$ cat config.mk
export PLATFORM = ihp-sg13g2
export DESIGN_NAME = sipo_deframer_flat
export DESIGN_NICKNAME = d
export VERILOG_FILES = /design/src/rtl/sipo_pkg.sv /design/src/rtl/sipo_deframer_if.sv /design/src/rtl/sipo_out_reg.sv /design/src/rtl/sipo_deframer.sv /design/src/flat_wrapper.sv
export SDC_FILE = /design/constraint.sdc
export NUM_CORES = 1
export LEC_CHECK = 0
export BUFFER_PORTS_ARGS = -buffer_cell sg13g2_buf_1
export CAP_MARGIN = 20
export CELL_PAD_IN_SITES_DETAIL_PLACEMENT = 1
export CELL_PAD_IN_SITES_GLOBAL_PLACEMENT = 2
export CORE_AREA = 25 25 88 91
export CTS_CLUSTER_SIZE = 6
export DETAILED_ROUTE_END_ITERATION = 7
export DIE_AREA = 0 0 113 116
export PLACE_DENSITY = 0.65
export SYNTH_ARGS = -nofsm -noshare
export SYNTH_HDL_FRONTEND = slang
export SYNTH_SLANG_ARGS = --single-unit
$ cat constraint.sdc
create_clock -name CLK -period 1.3 [get_ports CLK]
set_input_delay 0.065 -clock CLK [delete_from_list [all_inputs] [get_ports CLK]]
set_output_delay 0.065 -clock CLK [all_outputs]
set_load 0.02 [all_outputs]
$ cat src/rtl/sipo_pkg.sv
// Shared types and helpers for the serial-in/parallel-out deframer.
// Build option SIPO_DEFRAMER_PARITY_EN enables the trailing even-parity bit.
package sipo_pkg;

  typedef enum logic [1:0] {
    HUNT  = 2'd0,
    SHIFT = 2'd1,
    PAR   = 2'd2
  } state_e;

  // Bit count register must hold 0..WIDTH (WIDTH marks the parity slot)
  function automatic int unsigned cnt_width(input int unsigned width);
    return $clog2(width + 1);
  endfunction

endpackage

$ cat src/rtl/sipo_deframer_if.sv
// Serial input side and parallel valid/ready output side of the deframer.
interface sipo_deframer_if #(
  parameter int unsigned WIDTH = 4
);

  logic             Serial_IN;
  logic             Serial_EN;
  logic             Frame_Start;
  logic             Out_Ready;
  logic [WIDTH-1:0] Par_OUT;
  logic             Out_Valid;
  logic             Overrun;
  logic             Frame_Err;
  logic             Parity_Err;

  modport master (
    output Serial_IN, Serial_EN, Frame_Start, Out_Ready,
    input  Par_OUT, Out_Valid, Overrun, Frame_Err, Parity_Err
  );

  modport slave (
    input  Serial_IN, Serial_EN, Frame_Start, Out_Ready,
    output Par_OUT, Out_Valid, Overrun, Frame_Err, Parity_Err
  );

endinterface

$ cat src/rtl/sipo_out_reg.sv
// One-entry output holding register with valid/ready and overrun pulse.
module sipo_out_reg #(
  parameter int unsigned WIDTH = 4
) (
  input  logic             CLK,
  input  logic             RST_N,
  input  logic             load_i,
  input  logic [WIDTH-1:0] data_i,
  input  logic             par_err_i,
  input  logic             ready_i,
  output logic [WIDTH-1:0] data_o,
  output logic             valid_o,
  output logic             par_err_o,
  output logic             overrun_o
);

  logic [WIDTH-1:0] data_q, data_d;
  logic             valid_q, valid_d;
  logic             par_err_q, par_err_d;
  logic             overrun_q, overrun_d;
  logic             accept_c;

  // A new word may replace the entry only if it is empty or drained this cycle
  always_comb begin
    data_d    = data_q;
    valid_d   = valid_q;
    par_err_d = par_err_q;
    overrun_d = 1'b0;
    accept_c  = !valid_q || ready_i;
    if (load_i) begin
      if (accept_c) begin
        data_d    = data_i;
        par_err_d = par_err_i;
        valid_d   = 1'b1;
      end else begin
        overrun_d = 1'b1;
      end
    end else if (valid_q && ready_i) begin
      valid_d = 1'b0;
    end
  end

  always_ff @(posedge CLK or negedge RST_N) begin
    if (!RST_N) begin
      data_q    <= '0;
      valid_q   <= 1'b0;
      par_err_q <= 1'b0;
      overrun_q <= 1'b0;
    end else begin
      data_q    <= data_d;
      valid_q   <= valid_d;
      par_err_q <= par_err_d;
      overrun_q <= overrun_d;
    end
  end

  assign data_o    = data_q;
  assign valid_o   = valid_q;
  assign par_err_o = par_err_q;
  assign overrun_o = overrun_q;

endmodule

$ cat src/rtl/sipo_deframer.sv
// LSB-first serial to WIDTH-bit word deframer with start-strobe framing.
// Define SIPO_DEFRAMER_PARITY_EN to expect a trailing even-parity bit per word.
module sipo_deframer
  import sipo_pkg::*;
#(
  parameter int unsigned WIDTH = 4
) (
  input  logic            CLK,
  input  logic            RST_N,
  sipo_deframer_if.slave  bus
);

  localparam int unsigned CW = cnt_width(WIDTH);

  state_e           state_q, state_d;
  logic [CW-1:0]    cnt_q, cnt_d;
  logic [WIDTH-1:0] shreg_q, shreg_d;
  logic             frame_err_q, frame_err_d;
  logic [WIDTH-1:0] mask_c;
  logic             word_done_c;
  logic [WIDTH-1:0] word_c;
  logic             par_err_c;

  // Framing FSM: bit counter and shift register advance only on enabled bits
  always_comb begin
    state_d     = state_q;
    cnt_d       = cnt_q;
    shreg_d     = shreg_q;
    frame_err_d = 1'b0;
    word_done_c = 1'b0;
    word_c      = shreg_q;
    par_err_c   = 1'b0;
    mask_c      = WIDTH'(1) << cnt_q;
    if (bus.Serial_EN) begin
      if (bus.Frame_Start) begin
        // Non-zero count means a word (or its parity bit) is still open
        frame_err_d = (cnt_q != '0);
        shreg_d     = {{(WIDTH-1){1'b0}}, bus.Serial_IN};
        cnt_d       = CW'(1);
        state_d     = SHIFT;
      end else begin
        case (state_q)
          SHIFT: begin
            shreg_d = bus.Serial_IN ? (shreg_q | mask_c) : (shreg_q & ~mask_c);
            if (cnt_q == CW'(WIDTH - 1)) begin
`ifdef SIPO_DEFRAMER_PARITY_EN
              cnt_d   = CW'(WIDTH);
              state_d = PAR;
`else
              cnt_d       = '0;
              word_done_c = 1'b1;
              word_c      = shreg_d;
`endif
            end else begin
              cnt_d = cnt_q + CW'(1);
            end
          end
`ifdef SIPO_DEFRAMER_PARITY_EN
          PAR: begin
            word_done_c = 1'b1;
            word_c      = shreg_q;
            par_err_c   = ^{shreg_q, bus.Serial_IN};
            cnt_d       = '0;
            state_d     = SHIFT;
          end
`endif
          default: begin
            state_d = state_q;
          end
        endcase
      end
    end
  end

  always_ff @(posedge CLK or negedge RST_N) begin
    if (!RST_N) begin
      state_q     <= HUNT;
      cnt_q       <= '0;
      shreg_q     <= '0;
      frame_err_q <= 1'b0;
    end else begin
      state_q     <= state_d;
      cnt_q       <= cnt_d;
      shreg_q     <= shreg_d;
      frame_err_q <= frame_err_d;
    end
  end

  sipo_out_reg #(
    .WIDTH (WIDTH)
  ) u_out_reg (
    .CLK       (CLK),
    .RST_N     (RST_N),
    .load_i    (word_done_c),
    .data_i    (word_c),
    .par_err_i (par_err_c),
    .ready_i   (bus.Out_Ready),
    .data_o    (bus.Par_OUT),
    .valid_o   (bus.Out_Valid),
    .par_err_o (bus.Parity_Err),
    .overrun_o (bus.Overrun)
  );

  assign bus.Frame_Err = frame_err_q;

endmodule

$ cat src/flat_wrapper.sv
// flat-port wrapper written by rule: the top's interface ports become plain ports
module sipo_deframer_flat import sipo_pkg::*;
#(
  parameter int unsigned WIDTH = 4
)
  (CLK, RST_N, bus_Serial_IN, bus_Serial_EN, bus_Frame_Start, bus_Out_Ready, bus_Par_OUT, bus_Out_Valid, bus_Overrun, bus_Frame_Err, bus_Parity_Err);
  sipo_deframer_if #(.WIDTH(WIDTH)) bus_i ();
  input  logic CLK;
  input  logic RST_N;
  input wire logic [$bits(bus_i.Serial_IN)-1:0] bus_Serial_IN;
  input wire logic [$bits(bus_i.Serial_EN)-1:0] bus_Serial_EN;
  input wire logic [$bits(bus_i.Frame_Start)-1:0] bus_Frame_Start;
  input wire logic [$bits(bus_i.Out_Ready)-1:0] bus_Out_Ready;
  output wire logic [$bits(bus_i.Par_OUT)-1:0] bus_Par_OUT;
  output wire logic [$bits(bus_i.Out_Valid)-1:0] bus_Out_Valid;
  output wire logic [$bits(bus_i.Overrun)-1:0] bus_Overrun;
  output wire logic [$bits(bus_i.Frame_Err)-1:0] bus_Frame_Err;
  output wire logic [$bits(bus_i.Parity_Err)-1:0] bus_Parity_Err;
  assign bus_i.Serial_IN = bus_Serial_IN;
  assign bus_i.Serial_EN = bus_Serial_EN;
  assign bus_i.Frame_Start = bus_Frame_Start;
  assign bus_i.Out_Ready = bus_Out_Ready;
  assign bus_Par_OUT = bus_i.Par_OUT;
  assign bus_Out_Valid = bus_i.Out_Valid;
  assign bus_Overrun = bus_i.Overrun;
  assign bus_Frame_Err = bus_i.Frame_Err;
  assign bus_Parity_Err = bus_i.Parity_Err;
  sipo_deframer #(.WIDTH(WIDTH)) u_core (.CLK(CLK), .RST_N(RST_N), .bus(bus_i));
endmodule
### Yosys cells after proc, flatten, opt, wreduce, memory -nomap -nowiden

Cells that the tools add are included.

* flip-flop bits (word level): 15
* bits in latches: 0
* RAM bits: 0
* bits in read-only memories: 0
* input port bits: 6
* logic and storage cells: 45
* memories kept: 0

* add/subtract/negate cells: 1
* multiply operators: 0
* divide/modulo/power cells: 0
* magnitude comparators: 0
* equal/unequal tests: 2
* shift operators: 1
* mux-type cells: 21
* bitwise operators: 3
* reduce and logical (&&, ||, !) cells: 10

Operator list (count)
* 2-to-1 mux 4 bit: 7
* 2-to-1 mux 1 bit: 11
* 2-to-1 mux 3 bit: 3
* AND reduction 2 bit: 4
* bitwise AND 4 bit: 1
* NOT 4 bit: 1
* bitwise OR 4 bit: 1
* nonzero test 2 bit: 2
* << shifter 1 x 3 -> 4 bit (first input constant): 1
* adder 3 x 1 -> 3 bit (second input constant): 1
* equality test 3 x 2 -> 1 bit (second input constant): 1
* nonzero test 3 bit: 1
* inequality test 2 x 1 -> 1 bit (second input constant): 1
* logical AND 1 bit: 1
* logical NOT 1 bit: 1
* logical OR 1 bit: 1

### Logic depth before layout (Yosys ltp)

Gate-level depths: netlist of run 1.

* depth after elaboration: 8
* mapped depth: 6
* gate-level depth less buffers: 4

### Cells and area by module

A second synthesis of run 1 with hierarchy kept.

* cells, all modules: 74
* area, all modules: 1393.5 um^2

Modules (own cells, without submodules)
* sipo_deframer: instances 1, cells each 57, area each 914.5 um^2, sequential area each 440.9 um^2
* sipo_out_reg: instances 1, cells each 17, area each 479.0 um^2, sequential area each 342.9 um^2

### Least setup slack after synthesis of run 1

OpenSTA, ideal clock, no wires.

* kind: reg-to-reg
* from: register u_core.cnt_q[1]
* to: register u_core.u_out_reg.data_q[0] (netlist: u_core.u_out_reg.data_o[0])
* library setup time: 0.122 ns
* arrival time: 0.818 ns
* setup slack: 0.360 ns
* cell stages (with the launch flop): 7
* period minus slack after synthesis: 0.940 ns
* path through: dfrbpq_1 -> buf_8 -> nand3_1 -> nor4_2 -> and2_1 -> buf_4 -> mux2_1

* longest elaborated chain between the ends: 8
* elaborated cells between the ends (all ways): 15
* those cells by class: eq/ne (1); shift (1); mux (9); bitwise (3); reduce/logical (1)

RTL lines
* from (decl): line sipo_deframer.sv:16 `logic [CW-1:0] cnt_q, cnt_d;`
* from (signal assigned): line sipo_deframer.sv:83 `cnt_q <= cnt_d;`
* << shifter 1 x 3 -> 4 bit: line sipo_deframer.sv:33 `mask_c = WIDTH'(1) << cnt_q;`
* NOT 4 bit: line sipo_deframer.sv:44 `shreg_d = bus.Serial_IN ? (shreg_q | mask_c) : (shreg_q & ~mask_c);`
* bitwise AND 4 bit: line sipo_deframer.sv:44
* 2-to-1 mux 4 bit: line sipo_deframer.sv:44
* 2-to-1 mux 4 bit: line sipo_deframer.sv:45 `if (cnt_q == CW'(WIDTH - 1)) begin`
* 2-to-1 mux 4 bit: line sipo_deframer.sv:42 `case (state_q)`
* 2-to-1 mux 4 bit: line sipo_deframer.sv:35 `if (bus.Frame_Start) begin`
* 2-to-1 mux 4 bit: line sipo_deframer.sv:34 `if (bus.Serial_EN) begin`
* to (signal assigned): line sipo_out_reg.sv:50 `data_q <= data_d;`
* to (decl): line sipo_out_reg.sv:17 `logic [WIDTH-1:0] data_q, data_d;`

Several ways; a longest one is shown, not always the timed one.
A chain may end at the register's enable or synchronous reset.

### Final worst setup path of run 1

* from: register u_core.state_q[0]
* to: register u_core.u_out_reg.data_q[3] (netlist: u_core.u_out_reg.data_o[3])

* longest elaborated chain between the ends: 4
* elaborated cells between the ends (all ways): 7
* those cells by class: mux (6); reduce/logical (1)

RTL lines
* from (decl): line sipo_deframer.sv:15 `state_e state_q, state_d;`
* from (signal assigned): line sipo_deframer.sv:82 `state_q <= state_d;`
* 2-to-1 mux 1 bit: line sipo_deframer.sv:42
* 2-to-1 mux 1 bit: line sipo_deframer.sv:35
* 2-to-1 mux 1 bit: line sipo_deframer.sv:34
* AND reduction 2 bit (no source line)

Several ways; a longest one is shown, not always the timed one.

==> results of run 1 <==
[per-layer routing]
layer	up-vias	global-route usage (%)	share of wire (%)
Metal1	249	-	-
Metal2	189	5.87	61
Metal3	0	2.83	39
Metal4	0	0	0
Metal5	-	0	0
[power by group]
part / switching, mW / internal (mW)
Clock: 0.0829 / 0.0465
Combinational: 0.0962 / 0.0726
Sequential: 0.0353 / 0.694
Total: 0.214 / 0.813
[worst reg2reg max path, stage delays in order (launching register included)]
cell	delay [ns]
dfrbpq_1	0.27
nand3_1	0.16
nor4_2	0.13
and2_1	0.18
mux2_1	0.18
[kinds of logic (layout without fill, tap and decap cells)]
family	after synthesis	in the layout	synth area share, %
buf+inv	10	24	7.20
simple gates	21	21	16.3
mux	5	5	7.83
compound gates	11	11	8.91
flops	14	14	59.2
other cells	1	1	0.626
[state kept, by name, indices dropped and copies added, names as in the netlist]
signal                      flops
u_core.u_out_reg.overrun_o      1
u_core.u_out_reg.data_o         4
u_core.cnt_q                    3
u_core.bus.Frame_Err            1
u_core.shreg_q                  3
u_core.state_q                  1
u_core.u_out_reg.valid_o        1
[worst max-delay path by stage]
| stage | from | slack, ns | end |
|---|---|---|---|
| final | u_core.state_q[0] | 0.27 | u_core.u_out_reg.data_o[3] |
| after CTS | u_core.state_q[0] | 0.26 | u_core.u_out_reg.data_o[3] |
| after floorplan | u_core.cnt_q[1] | 0.36 | u_core.u_out_reg.data_o[0] |
| after detailed placement | u_core.state_q[0] | 0.29 | u_core.u_out_reg.data_o[0] |
| after global placement | u_core.state_q[0] | 0.31 | u_core.u_out_reg.data_o[0] |
| after global routing | u_core.state_q[0] | 0.20 | u_core.u_out_reg.data_o[3] |
[through the flow]
stage	std cells	power (mW)	worst slack, ns	utilization (%)
after floorplan	62	0.865	0.360	-
after global placement	73	0.918	0.306	30.3
after detailed placement	73	0.919	0.289	30.3
after CTS	76	1.05	0.259	31.0
after global routing	76	1.08	0.197	31.0
final	76	1.03	0.272	31.0
[placed cells by master, fill, tap and decap left out]
cell and count:
nor4_2 1, nand3_1 2, o21ai_1 6, buf_1 14
inv_1 7, a21oi_1 3, nand2b_1 2, nand4_1 2
nor3_1 3, dfrbpq_1 14, nand2_1 7, nor2_1 3
and2_1 1, mux2_1 5, a22oi_1 2, buf_2 3
tielo 1
[area by class of cell]
class	instances	area [µm²]	area share [%]
Timing Repair Buffer	14	102	8.18
Sequential cell	14	686	55.2
Inverter	7	38.1	3.07
Clock buffer	3	27.2	2.19
Tie cell	1	7.26	0.584
Multi-Input combinational cell	37	383	30.8
==> summary.txt, run 1 <==
Status
  • Status: finished, final reports clean

Floorplan
  • Die X: 113 µm
  • Io pins: 14
  • Chip height: 116 µm
  • Starting Density: 28.9%
  • Die Area: 0.0131 mm²
  • FP Rows: 17
  • Core box area: 0.00401 mm²
  • N_taps: 0

Synthesis
  • Total nets after synthesis: 68
  • Main synth FF type: dfrbpq_1
  • Top-area cell type share of the netlist area: 59.2%
  • Mapped Cells: 62
  • Top-count cell post-synth: dfrbpq_1
  • Mean Syn Cell Area: 18.7 µm²
  • Cell area after synthesis: 0.00116 mm²
  • Synth Register Bits: 14
  • Yosys top cell by area: dfrbpq_1
  • Dominant cells by area after synthesis: dfrbpq_1 59%, mux2_1 7.8%, o21ai_1 4.7%
  • Seq/Total Area, Yosys: 59.2%
  • Number of distinct library cells after synthesis: 18
  • Yosys warnings: 1
  • Most instantiated cells after synthesis: 14 x dfrbpq_1, 7 x inv_1, 7 x nand2_1, 6 x o21ai_1, 5 x mux2_1

Clock network
  • Latest clock arrival within the worst-skew pair: 0.18 ns
  • CTS clk-pin slew, worst paths: 0.07 ns
  • CTS Buffer Depth: 2
  • Num CTS Buffers: 3
  • Root Driver: buf_2
  • CTS tree: done
  • Clk sinks: 14
  • Setup bufs post-CTS: 0
  • Resize count post-CTS: 0
  • Hold-fix buffer count after cts: 0
  • CTS H-tree lvls: 1

STA
  • Final min period: 1.03 ns
  • # setup viols final: 0
  • Setup tns final: 0 ns
  • Slew margin rel.: 91.5%
  • Period utilization: 79.1%
  • Slew Limit Fails: 0
  • Max-fanout violation count: 0
  • RSZ-0062 raised after global routing: no
  • Max Fclk: 973 MHz
  • Hold slack: 0.0889 ns
  • Clock skew: 0.00264 ns
  • Worst-margin pin slew: 0.214 ns
  • Final hold vios: 0

Setup path
  • Critical Setup Path Class: reg2reg
  • Slowest stage cell, crit path: dfrbpq_1
  • Reg2reg setup slack: 0.27 ns
  • Startpoint types: flip-flop
  • Endpoint class of the critical path: flip-flop
  • Reg-to-Reg End: u_core.u_out_reg.data_o[3]
  • Max incr delay on CP: 0.27 ns
  • CP bufs+invs: 0
  • CP required: 1.37 ns
  • Delay-heaviest family, CP: simple AND/OR/NAND/NOR gates
  • Worst reg2reg startpoint: u_core.state_q[0]
  • Worst r2r path cells: 4
  • Worst path depth: 4
  • Critical path arrival: 1.10 ns
  • Crit Path Max Fanout: 8
  • Critical-path cell list: nand3_1 -> nor4_2 -> and2_1 -> mux2_1

Routing
  • WL per Instance: 25.5 µm
  • Via/cell ratio: 5.76
  • Wire length on Metal2: 1180 µm
  • DRT Pass-1 Iters: 3
  • Vias after detailed routing: 438
  • Initial DRC Count: 15
  • Metal4 wire length: 0 µm
  • DR WL Metal3: 752 µm
  • Drt total wl: 1940 µm
  • DRC errors left: 0
  • DRT antenna net count: 0

Global route
  • Overflow after GRT: 0
  • Global Route Usage Sum: 2.10%
  • Largest net degree at the start of global routing: 9
  • Initial antenna violation count: 0
  • First-pass GRT wire length: 2920 µm
  • Vias in the first global route: 442

Finish
  • Post-route cell area: 0.00124 mm²
  • Fraction of layout cells with a size suffix above 1: 5.26%
  • Area Growth Syn to Fin: 7.20%
  • Fill count: 303
  • Net count, final: 84
  • # diodes: 0

Pwr
  • Cell Pwr Density: 827 mW/mm²
  • Cell leakage power: 169 nW
  • Peak VDD IR: 2.69 mV

Job
  • Total of max-cap violations: 0

Worst hold path
  • Hold depth: 2
  • WHS Endpoint: u_core.u_out_reg.data_o[3]
  • Worst hold path type: in2reg
  • Worst min-delay path startpoint: bus_Serial_IN

Place
  • Port buffer count: 12
  • DPL Wire Length: 1520 µm
  • DP Area: 0.00122 mm²
  • RePlAce Congestion: 0.477
No activity file was read; power rests on OpenSTA's default activity.
==> run 2, diff against run 1 <==
==> constraint.sdc (replaced) <==
create_clock -name CLK -period 1.05 [get_ports CLK]
set_input_delay 0.0525 -clock CLK [delete_from_list [all_inputs] [get_ports CLK]]
set_output_delay 0.0525 -clock CLK [all_outputs]
set_load 0.02 [all_outputs]
==> run 2 against run 1 <==
Against the previous run: final area increased by 2.5%; clock skew decreased by 0.0013 ns; fmax increased by 7.9%; setup slack got worse by 0.17 ns; total power increased by 24%; wire length increased by 2.3%; hold slack got worse by 0.0087 ns; non-clock buffer count increased by 4; critical path depth unchanged; largest cell class unchanged; largest power group unchanged.
==> summary.txt, run 2 (synthesized netlist as in run 1, its figures left out) <==
Clock network
  • CTS Buffer Depth: 2
  • Clk sinks: 14
  • Setup bufs post-CTS: 0
  • Latest clock arrival within the worst-skew pair: 0.17 ns
  • Hold-fix buffer count after cts: 0
  • Num CTS Buffers: 3
  • Resize count post-CTS: 0
  • Root Driver: buf_2
  • CTS tree: done
  • CTS H-tree lvls: 1
  • CTS clk-pin slew, worst paths: 0.07 ns

Routing
  • DRC errors left: 0
  • Initial DRC Count: 23
  • WL per Instance: 24.8 µm
  • DRT Pass-1 Iters: 2
  • DRT antenna net count: 0
  • Drt total wl: 1980 µm
  • Vias after detailed routing: 450
  • Via/cell ratio: 5.63

Pwr
  • Clock network fraction of design power: 12.1%
  • Psw: 262 µW
  • Total power: 1.27 mW
  • Cell leakage power: 168 nW
  • Comb power frac: 17.8%
  • Cell Pwr Density: 1000 mW/mm²
  • Internal power component: 1.01 mW
  • Peak VDD IR: 3.47 mV
  • Sw Share: 20.5%
  • Sequential power share: 70.2%

Finish
  • Fraction of layout cells with a size suffix above 1: 6.25%
  • Finished Layout Cells: 80
  • Commonest non-fill, non-tap cells in the layout: 17 x buf_1, 14 x dfrbpq_1, 7 x nand2_1, 7 x inv_1, 6 x o21ai_1
  • # diodes: 0
  • Largest register FFs: 4
  • Util after Layout: 31.8%
  • Post-route cell area: 0.00127 mm²
  • Commonest non-fill, non-tap cell in the layout: buf_1
  • Fill count: 288
  • Area Growth Syn to Fin: 9.86%
  • Net count, final: 88

STA
  • Final WS setup: 0.0977 ns
  • Final hold vios: 0
  • # setup viols final: 0
  • Setup tns final: 0 ns
  • Slew Limit Fails: 0
  • RSZ-0062 raised after global routing: no
  • Period utilization: 90.7%
  • Slew margin rel.: 92.4%
  • Hold slack: 0.0802 ns
  • Final min period: 0.952 ns
  • Clock skew: 0.00136 ns
  • Worst-margin pin slew: 0.189 ns
  • Max-fanout violation count: 0
  • Max Fclk: 1050 MHz

Floorplan
  • Io pins: 14
  • Starting Density: 28.9%
  • Die X: 113 µm
  • Core box area: 0.00401 mm²
  • Die Area: 0.0131 mm²
  • FP Rows: 17
  • N_taps: 0
  • Chip height: 116 µm

Setup path
  • CP bufs+invs: 0
  • Delay-heaviest family, CP: simple AND/OR/NAND/NOR gates
  • Max incr delay on CP: 0.21 ns
  • CP required: 1.11 ns
  • Startpoint types: flip-flop
  • Crit Path Max Fanout: 4
  • Slowest stage cell, crit path: dfrbpq_1
  • Critical path arrival: 1.01 ns
  • Endpoint class of the critical path: flip-flop
  • Critical-path cell list: nand3_1 -> nor4_2 -> and2_1 -> mux2_1
  • Critical Setup Path Class: reg2reg

Place
  • Place WS: 0.108 ns
  • DPL Wire Length: 1680 µm
  • Port buffer count: 12
  • RePlAce Congestion: 0.472
  • Placed insts: 77
  • DP Area: 0.00125 mm²

Job
  • Total of max-cap violations: 0

Global route
  • Initial antenna violation count: 0
  • First-pass GRT wire length: 3180 µm
  • Global Route Usage Sum: 2.19%
  • Largest net degree at the start of global routing: 9
  • Vias in the first global route: 520
  • Overflow after GRT: 0

Worst hold path
  • Worst hold path type: in2reg

Status
  • Status: finished, final reports clean
[run 2: cell count changes in the layout (fill, tap and decap cells not counted)]
cell	delta
buf_1	+3
buf_2	+1
[run 2: power by group through the flow]
stage          combinational (mW)  sequential, mW  clock (mW)
5_1_grt                     0.252           0.905       0.182
4_1_cts                     0.234           0.896       0.162
3_5_place_dp                0.233           0.912           0
2_1_floorplan               0.120           0.952           0
3_3_place_gp                0.232           0.911           0
6_report                    0.226           0.894       0.154
[run 2: metal layers]
| layer | GRT usage, % | up-vias | routed length (µm) |
|---|---|---|---|
| Metal2 | 5.94 | 195 | 1220 |
| Metal4 | 0 | 0 | 0 |
| Metal5 | 0 | - | 0 |
| Metal3 | 3.11 | 0 | 758 |
| Metal1 | - | 255 | - |
[run 2: cell type report]
class	count	area (µm²)	share of cell area (%)
tie	1	7.26	0.570
multi-input combinational	37	383	30.1
inverter	7	38.1	2.99
clock buffer	3	27.2	2.14
timing repair buffer	18	132	10.4
sequential	14	686	53.8
[run 2: worst min-delay path: stages]
cell	delay [ns]
buf_1	0.05
nand2b_1	0.09
nor2_1	0.04
[run 2: worst paths after layout]
kind | startpoint | slack [ns] | to | cells past startpoint
setup / recovery | u_core.state_q[0] | 0.1 | u_core.u_out_reg.data_o[0] | 4
hold / removal | bus_Out_Ready | 0.08 | u_core.u_out_reg.overrun_o | 3
setup reg to reg | u_core.state_q[0] | 0.1 | u_core.u_out_reg.data_o[0] | 4
hold reg to reg | u_core.shreg_q[2] | 0.30 | u_core.shreg_q[2] | 2
max in group asynchronous | RST_N | 0.64 | u_core.u_out_reg.overrun_o | 2
min in group asynchronous | RST_N | 0.20 | u_core.u_out_reg.data_o[3] | 1
